`src/rtl/cfg_frame_loader.sv`:
```
// Configuration frame loader: parses a framed 32-bit word stream (header, frame data, checksum)
// and writes assembled frames to the fabric configuration port.
module cfg_frame_loader #(
  parameter int unsigned FRAME_W  = 33,
  parameter int unsigned N_FRAMES = 64,
  parameter logic [15:0] MAGIC    = 16'hC0F6,
  localparam int unsigned AW      = (N_FRAMES > 1) ? $clog2(N_FRAMES) : 1
) (
  input  logic               clock,
  input  logic               reset,
  input  logic               start,
  input  logic [31:0]        in_word,
  input  logic               in_valid,
  output logic               in_ready,
  output logic [AW-1:0]      cfg_addr,
  output logic [FRAME_W-1:0] cfg_data,
  output logic               cfg_we,
  output logic               busy,
  output logic               done,
  output logic               error,
  output logic [1:0]         err_code
);

  localparam int unsigned WPF = (FRAME_W + 31) / 32;
  localparam int unsigned WIW = (WPF > 1) ? $clog2(WPF) : 1;
  localparam int unsigned BW  = WPF * 32;

  typedef enum logic [2:0] {
    S_IDLE, S_HEADER, S_DATA, S_CHECK, S_DONE, S_ERROR
  } state_t;

  state_t         state, state_n;
  logic [15:0]    count;
  logic [AW-1:0]  frm_idx;
  logic [WIW-1:0] word_idx;
  logic [31:0]    sum;
  logic [BW-1:0]  frame_buf, frame_next;
  logic           xfer, magic_bad, count_bad, last_word, last_frame;

  assign xfer       = in_valid && in_ready;
  assign magic_bad  = (in_word[31:16] != MAGIC);
  assign count_bad  = (in_word[15:0] == 16'd0) || (32'(in_word[15:0]) > N_FRAMES);
  assign last_word  = (word_idx == WIW'(WPF - 1));
  assign last_frame = (16'(frm_idx) == (count - 16'd1));

  // Frame buffer with the incoming word merged into its slot.
  always_comb begin
    frame_next = frame_buf;
    for (int k = 0; k < int'(WPF); k++) begin
      if (word_idx == WIW'(k)) frame_next[32*k +: 32] = in_word;
    end
  end

  always_ff @(posedge clock or posedge reset) begin
    if (reset) state <= S_IDLE;
    else       state <= state_n;
  end

  always_comb begin
    state_n = state;
    case (state)
      S_IDLE, S_DONE, S_ERROR: if (start) state_n = S_HEADER;
      S_HEADER: if (xfer) state_n = (magic_bad || count_bad) ? S_ERROR : S_DATA;
      S_DATA:   if (xfer && last_word && last_frame) state_n = S_CHECK;
      S_CHECK:  if (xfer) state_n = (in_word == sum) ? S_DONE : S_ERROR;
      default:  state_n = S_IDLE;
    endcase
  end

  // Datapath and registered outputs; in_ready/busy track the upcoming state.
  always_ff @(posedge clock or posedge reset) begin
    if (reset) begin
      in_ready  <= 1'b0;
      busy      <= 1'b0;
      cfg_we    <= 1'b0;
      cfg_addr  <= '0;
      cfg_data  <= '0;
      done      <= 1'b0;
      error     <= 1'b0;
      err_code  <= 2'd0;
      count     <= 16'd0;
      frm_idx   <= '0;
      word_idx  <= '0;
      sum       <= 32'd0;
      frame_buf <= '0;
    end else begin
      cfg_we   <= 1'b0;
      in_ready <= (state_n == S_HEADER) || (state_n == S_DATA) || (state_n == S_CHECK);
      busy     <= (state_n == S_HEADER) || (state_n == S_DATA) || (state_n == S_CHECK);
      case (state)
        S_IDLE, S_DONE, S_ERROR: begin
          if (start) begin
            done     <= 1'b0;
            error    <= 1'b0;
            err_code <= 2'd0;
            frm_idx  <= '0;
            word_idx <= '0;
            sum      <= 32'd0;
          end
        end
        S_HEADER: begin
          if (xfer) begin
            if (magic_bad) begin
              error    <= 1'b1;
              err_code <= 2'd1;
            end else if (count_bad) begin
              error    <= 1'b1;
              err_code <= 2'd2;
            end else begin
              count <= in_word[15:0];
            end
          end
        end
        S_DATA: begin
          if (xfer) begin
            sum       <= sum + in_word;
            frame_buf <= frame_next;
            if (last_word) begin
              word_idx <= '0;
              cfg_we   <= 1'b1;
              cfg_addr <= frm_idx;
              cfg_data <= frame_next[FRAME_W-1:0];
              // Hold the index on the final frame so it never wraps.
              if (!last_frame) frm_idx <= frm_idx + AW'(1);
            end else begin
              word_idx <= word_idx + WIW'(1);
            end
          end
        end
        S_CHECK: begin
          if (xfer) begin
            if (in_word == sum) begin
              done <= 1'b1;
            end else begin
              error    <= 1'b1;
              err_code <= 2'd3;
            end
          end
        end
        default: ;
      endcase
    end
  end

endmodule

```
`config.mk`:
```
export PLATFORM = ihp-sg13g2
export DESIGN_NAME = cfg_frame_loader
export DESIGN_NICKNAME = d
export VERILOG_FILES = /design/src/rtl/cfg_frame_loader.sv
export SDC_FILE = /design/constraint.sdc
export NUM_CORES = 1
export LEC_CHECK = 0
export BUFFER_PORTS_ARGS = -buffer_cell sg13g2_buf_2
export CORE_ASPECT_RATIO = 1.2
export CORE_MARGIN = 22
export CORE_UTILIZATION = 45
export DETAILED_ROUTE_END_ITERATION = 12
export HOLD_SLACK_MARGIN = 0.05
export PLACE_DENSITY = 0.66
export SYNTH_ARGS = -nofsm -noshare
export SYNTH_HDL_FRONTEND = slang
export SYNTH_SLANG_ARGS = --single-unit
```
`constraint.sdc`:
```
create_clock -name clock -period 4.8 [get_ports clock]
set_input_delay 1.44 -clock clock [delete_from_list [all_inputs] [get_ports clock]]
set_output_delay 1.44 -clock clock [all_outputs]
set_load 0.02 [all_outputs]
```
==> impl_metrics.csv, run 1 <==
group,metric,value,unit
cells_and_area,nets,983,
grt,grt_antenna_before_repair,0,
die,die-area,0.0493,mm^2
timing,drv_fanout,1,
clock_network,postCtsHoldBufs,0,
synthesis,synthCells,830,
cells_and_area,fillers,1763,
grt,track_usage,0.0722,
die,die_x,206,um
synthesis,synth_cell_types,38,
critical_path,cp-endpoint,"sum[30]",
critical_path,r2r-start,"sum[2]",
critical_path,timing.rr.end,"sum[30]",
clock_network,htree_num_levels,5,
critical_path,crit_start,"in_word[5]",
clock_network,clock_path_buffers,3,
timing,fmax,312,MHz
detailed_routing,first_iter_violations,279,
clock_network,clock_latency,0.39,ns
critical_path,cp.required,5.07,ns
critical_path,reg2reg_depth,13,
place,placed_area,0.0145,mm^2
synthesis,ys.flop_type,"dfrbpq_1",
timing,fin_ws,1.59,ns
pwr,leakage,1050,nW
cells_and_area,final_cell_area,0.0161,mm^2
timing,final.min_clock_period,3.21,ns
detailed_routing,dr_wl_metal3,11.5,mm
detailed_routing,routedLengthmetal2,14.1,mm
critical_path,critPathKind,"primary input to flip-flop",
place,gp_congestion,0.501,
clock_network,postCtsSetupRepairBufs,0,
detailed_routing,route.detailed.wl_per_inst,27.8,um
detailed_routing,wl,26.5,mm
synthesis,ys_warn_count,1,
timing,finalHoldViolations,0,
clock_network,cts.sinks,135,
timing,fin_worst_skew,0.0258,ns
grt,grt-ovfl-total,0,
synthesis,yosys.area.top_type_share,0.465,
timing,worst_pin_slew,0.513,ns
detailed_routing,vias_per_cell,6.31,
cells_and_area,drive_gt1_frac,0.152,
grt,grt_first_pass_wirelength,41.0,mm
cells_and_area,syn_to_final_growth,13.0,%
clock_network,path_clk_slew,0.03,ns
synthesis,netlist_area,0.0142,mm^2
die,tap_cells,0,
critical_path,cp-end-kind,"flip-flop",
clock_network,cts_tree,"built",
detailed_routing,vias,6005,
synthesis,ys_top_cells_by_area,"dfrbpq_1 46%, mux2_1 11%, o21ai_1 4.8%, xnor2_1 4.2%, nand2_1 3.4%",
clock_network,numCtsBuffers,49,
detailed_routing,drc,0,
grt,grt_pass1_vias,6144,
place,place_ws,1.21,ns
grt,grt_max_degree,17,
detailed_routing,drtAntennaViolNets,0,
critical_path,arrival,3.48,ns
timing,max_slew_margin,0.796,
timing,tns,0,ns
worst_hold_path,holdCritPathClass,"flip-flop to flip-flop",
die,start_util,0.455,
synthesis,ys_ff_latch,135,
timing,finalCritPeriodShare,0.668,
pwr,vdd_drop_max,3.90,mV
place,dp_hpwl,20.8,mm
run,maxCapViolCount,0,
die,num_rows,51,
detailed_routing,wl_metal4,903,um
critical_path,path_max_fanout,8,
outcome,status,"complete, but fails checks",
outcome,failed_checks,"max-fanout violations",
critical_path,start_kind,"primary input",
timing,final-setup-viol-count,0,
die,core,0.0313,mm^2
synthesis,yosysSeqAreaShare,0.465,
cells_and_area,antenna_cells,0,
clock_network,post_cts_resize_count,0,
place,port_buffers,81,
synthesis,avgSynthCellArea,17.1,um^2
timing,rsz0062_at_grt,"false",
detailed_routing,firstDrtPassIters,5,
synthesis,synth_largest_area_cell,"dfrbpq_1",
pwr,powerDensity,202,mW/mm^2
clock_network,root_buffer,"buf_8",
die,pin_count,82,
cells_and_area,final_core_util,0.514,
timing,drv_slew,0,
die,die_h,239,um
critical_path,regToRegSetupSlack,2.43,ns
synthesis,syn_nets,866,
[final cells by class]
class | count | area, um^2 | share of cell area
clock buffers | 49 | 1500 | 0.0936
clock inverters | 7 | 38.1 | 0.00237
inverters | 36 | 196 | 0.0122
multi-input cells | 581 | 6520 | 0.406
flip-flops and latches | 135 | 6610 | 0.411
repair buffers | 144 | 1200 | 0.0745
[cells in the mapped netlist, types with 10 or more instances]
cell type / instances
a21o_1: 12
a21oi_1: 38
a221oi_1: 18
a22oi_1: 19
and2_1: 21
buf_1: 44
buf_2: 13
buf_8: 10
dfrbpq_1: 135
inv_1: 36
mux2_1: 85
nand2_1: 67
nand2b_1: 13
nand3_1: 18
nor2_1: 59
nor3_1: 14
nor4_1: 11
o21ai_1: 76
or2_1: 18
or3_1: 10
xnor2_1: 41
xor2_1: 16
[cells by family after synthesis]
family | after synthesis | synth area share
flops | 135 | 0.465
simple gates | 273 | 0.173
xor+xnor | 57 | 0.0582
compound gates | 166 | 0.119
buf+inv | 114 | 0.0766
mux | 85 | 0.108
[state kept, by name, summed over array words and instances, names as in the netlist, 2 cells and up]
name	flops
count	16
cfg_addr	6
err_code	2
sum	32
frm_idx	6
state	3
cfg_data	33
frame_buf	32
[report_power, final]
group / switching, mW / internal [mW]
sequential: 0.0225 / 1.57
clock: 0.408 / 0.992
combinational: 0.154 / 0.0952
total: 0.584 / 2.66
[worst max-delay path, cell delays in order]
cell and delay [ns]:
buf_2 0.11, xor2_1 0.16, nand3_1 0.17, nor3_2 0.11, and4_2 0.21, or3_2 0.11
nand3_1 0.10, a221oi_1 0.30, o21ai_1 0.18, o21ai_1 0.20, xnor2_1 0.11, a21o_2 0.15
a21o_1 0.11
[stage by stage]
| stage | std cells | total power, mW | hold WS [ns] |
|---|---|---|---|
| 2_1_floorplan | 830 | 1.80 | 0.252 |
| 3_3_place_gp | 896 | 1.86 | 0.264 |
| 3_5_place_dp | 896 | 1.86 | 0.265 |
| 4_1_cts | 952 | 3.26 | 0.273 |
| 5_1_grt | 952 | 3.35 | 0.283 |
| 6_report | 952 | 3.24 | 0.270 |
[worst min path at each step]
stage,start,endpoint,slack (ns),depth (start not counted)
5_1_grt,count[11],count[11],0.28,1
3_5_place_dp,count[7],count[7],0.26,1
4_1_cts,count[7],count[7],0.27,1
3_3_place_gp,count[14],count[14],0.26,1
6_report,count[7],count[7],0.27,1
2_1_floorplan,count[14],count[14],0.25,1
[layout by cell type, fill, tap and decap left out, drive strengths merged, types with 13 or more instances in the layout]
master and n:
buf 193, dfrbpq 135, mux2 85, o21ai 76
nand2 67, nor2 60, inv 43, xnor2 41
a21oi 40, and2 21, a22oi 19, or2 19
nand3 18, a221oi 18, nor3 18, xor2 16
nand2b 13, a21o 13
[metal layers]
layer   up-vias  GRT usage  share of wire
Metal1     3202          -              -
Metal2     2686      0.179           0.53
Metal3      115      0.114           0.43
Metal4        2    0.00257          0.034
Metal5        -          0        0.00072
Note: power is estimated with default switching activity, not from simulation.
==> inputs of run 2 (changes only) <==
==> constraint.sdc (replaced) <==
create_clock -name clock -period 3.1 [get_ports clock]
set_input_delay 0.93 -clock clock [delete_from_list [all_inputs] [get_ports clock]]
set_output_delay 0.93 -clock clock [all_outputs]
set_load 0.02 [all_outputs]
==> run 2 against run 1 <==
The flow still finishes with violations (max-fanout violations). Clock skew is 0.011 ns lower. Sequential power increased by 55%. Clock power increased by 55%. Largest cell class unchanged. Highest routed layer is now Metal4.
==> impl_metrics.csv, run 2 (synthesized netlist as in run 1, its figures left out) <==
group,metric,value,unit
grt,grt_antenna_before_repair,0,
cells_and_area,layout.cells.most_common,"dfrbpq_1",
outcome,status,"complete, but fails checks",
pwr,power,5.03,mW
detailed_routing,wl,27.4,mm
grt,grt_max_degree,17,
detailed_routing,route.detailed.wl_per_inst,28.4,um
die,start_util,0.455,
cells_and_area,final_cell_mix,"135 x dfrbpq_1, 85 x mux2_1, 85 x buf_2",
die,num_rows,51,
detailed_routing,drtAntennaViolNets,0,
die,tap_cells,0,
critical_path,crit_family,"compound AO/OA/AOI/OAI gates",
critical_path,critPathKind,"primary input to flip-flop",
cells_and_area,fillers,1751,
cells_and_area,final_cell_area,0.0162,mm^2
cells_and_area,top_regs,"cfg_data: 33 flops, frame_buf: 32 flops, sum: 32 flops",
clock_network,postCtsHoldBufs,0,
clock_network,htree_num_levels,5,
detailed_routing,vias_per_cell,6.40,
critical_path,slowest_stage,"a221oi_1",
detailed_routing,routedLengthmetal2,14.6,mm
grt,grt_pass1_vias,6365,
critical_path,crit_start,"in_word[1]",
place,dp_hpwl,21.3,mm
outcome,failed_checks,"max-fanout violations",
detailed_routing,first_iter_violations,284,
clock_network,postCtsSetupRepairBufs,0,
clock_network,root_buffer,"buf_8",
timing,rsz0062_at_grt,"false",
detailed_routing,firstDrtPassIters,5,
die,core,0.0313,mm^2
run,maxCapViolCount,0,
cells_and_area,final_cells,965,
critical_path,cp-end-kind,"flip-flop",
timing,finalCritPeriodShare,0.889,
timing,fmax,363,MHz
critical_path,regToRegSetupSlack,0.76,ns
timing,finalHoldViolations,0,
timing,drv_slew,0,
timing,fin_worst_skew,0.0151,ns
critical_path,cp.required,3.34,ns
worst_hold_path,holdCritPathClass,"flip-flop to flip-flop",
place,port_buffers,81,
critical_path,crit_buf_inv,2,
critical_path,max_stage_delay,0.23,ns
critical_path,path_max_fanout,5,
timing,drv_fanout,1,
critical_path,arrival,3.00,ns
cells_and_area,largest_register_ffs,33,
timing,final-setup-viol-count,0,
timing,max_slew_margin,0.882,
cells_and_area,antenna_cells,0,
grt,track_usage,0.0758,
clock_network,post_cts_resize_count,0,
cells_and_area,syn_to_final_growth,13.9,%
cells_and_area,nets,996,
detailed_routing,dr_wl_metal3,11.9,mm
clock_network,clock_latency,0.38,ns
pwr,vdd_drop_max,7.91,mV
critical_path,crit_chain,"buf_2 -> a22oi_1 -> a221oi_1 -> or3_1 -> buf_1 -> a221oi_1 -> o21ai_1 -> a221oi_1 -> nand3b_1 -> nand3_1 -> a21oi_1 -> xor2_1 -> a21oi_1 -> o21ai_1",
clock_network,cts.sinks,135,
cells_and_area,regMostFlops,"cfg_data",
critical_path,path_common_cell,"a221oi_1",
critical_path,r2r-start,"sum[0]",
clock_network,path_clk_slew,0.03,ns
place,gp_congestion,0.507,
worst_hold_path,worstHoldStart,"count[8]",
grt,grt-ovfl-total,0,
detailed_routing,wl_metal4,872,um
place,placed_area,0.0147,mm^2
detailed_routing,drc,0,
timing,tns,0,ns
clock_network,cts_tree,"built",
clock_network,clock_path_buffers,3,
die,die_x,206,um
clock_network,numCtsBuffers,49,
cells_and_area,drive_gt1_frac,0.156,
die,die-area,0.0493,mm^2
die,die_h,239,um
die,pin_count,82,
place,post-place-cells,909,
pwr,leakage,1050,nW
detailed_routing,vias,6179,
pwr,powerDensity,310,mW/mm^2
grt,grt_first_pass_wirelength,43.2,mm
critical_path,start_kind,"primary input",
timing,final.min_clock_period,2.75,ns
timing,worst_pin_slew,0.297,ns
[run 2: changes by cell type in the layout (fill, tap and decap cells not counted), sizes merged]
cell | previous run | this run
buf | 193 | 206
[run 2: worst paths after layout]
path                       cells past startpoint            end
max                                           14        sum[13]
min in group asynchronous                      2      last_word
max in group asynchronous                      5  frame_buf[19]
max reg2reg                                   13        sum[13]
min                                            1       count[8]
min reg2reg                                    1       count[8]
[run 2: worst register-to-register path: cells and delay by family (launching register included)]
kind | cells | stage delay [ns]
compound gates | 8 | 1.21
simple gates | 3 | 0.49
flops | 1 | 0.22
xor+xnor | 1 | 0.17
buf+inv | 1 | 0.13
[run 2: through the flow]
step                      utilization  hold WS, ns  setup WS [ns]
after floorplan                     -        0.252          0.285
after global placement          0.469        0.263         0.0615
after detailed placement        0.469        0.265        -0.0146
after CTS                       0.518        0.272          0.376
after global routing            0.518        0.289          0.129
final                           0.518        0.269          0.345
[run 2: area by class of cell]
class	instances	area (um^2)	area share
inverter	36	198	0.0122
multi-input combinational	581	6520	0.403
clock inverter	7	38.1	0.00235
sequential	135	6610	0.408
clock buffer	49	1500	0.0928
timing repair buffer	157	1330	0.0822
[run 2: routing by layer]
metal,vias to the layer above,global-route usage,part of all wire
Metal1,3229,-,-
Metal2,2825,0.189,0.53
Metal3,125,0.119,0.43
Metal4,0,0.00301,0.032
Metal5,-,0,0
[run 2: where the power goes]
part	switching (mW)	total, mW	internal (mW)
Combinational	0.243	0.392	0.149
Sequential	0.0352	2.47	2.43
Clock	0.634	2.17	1.53
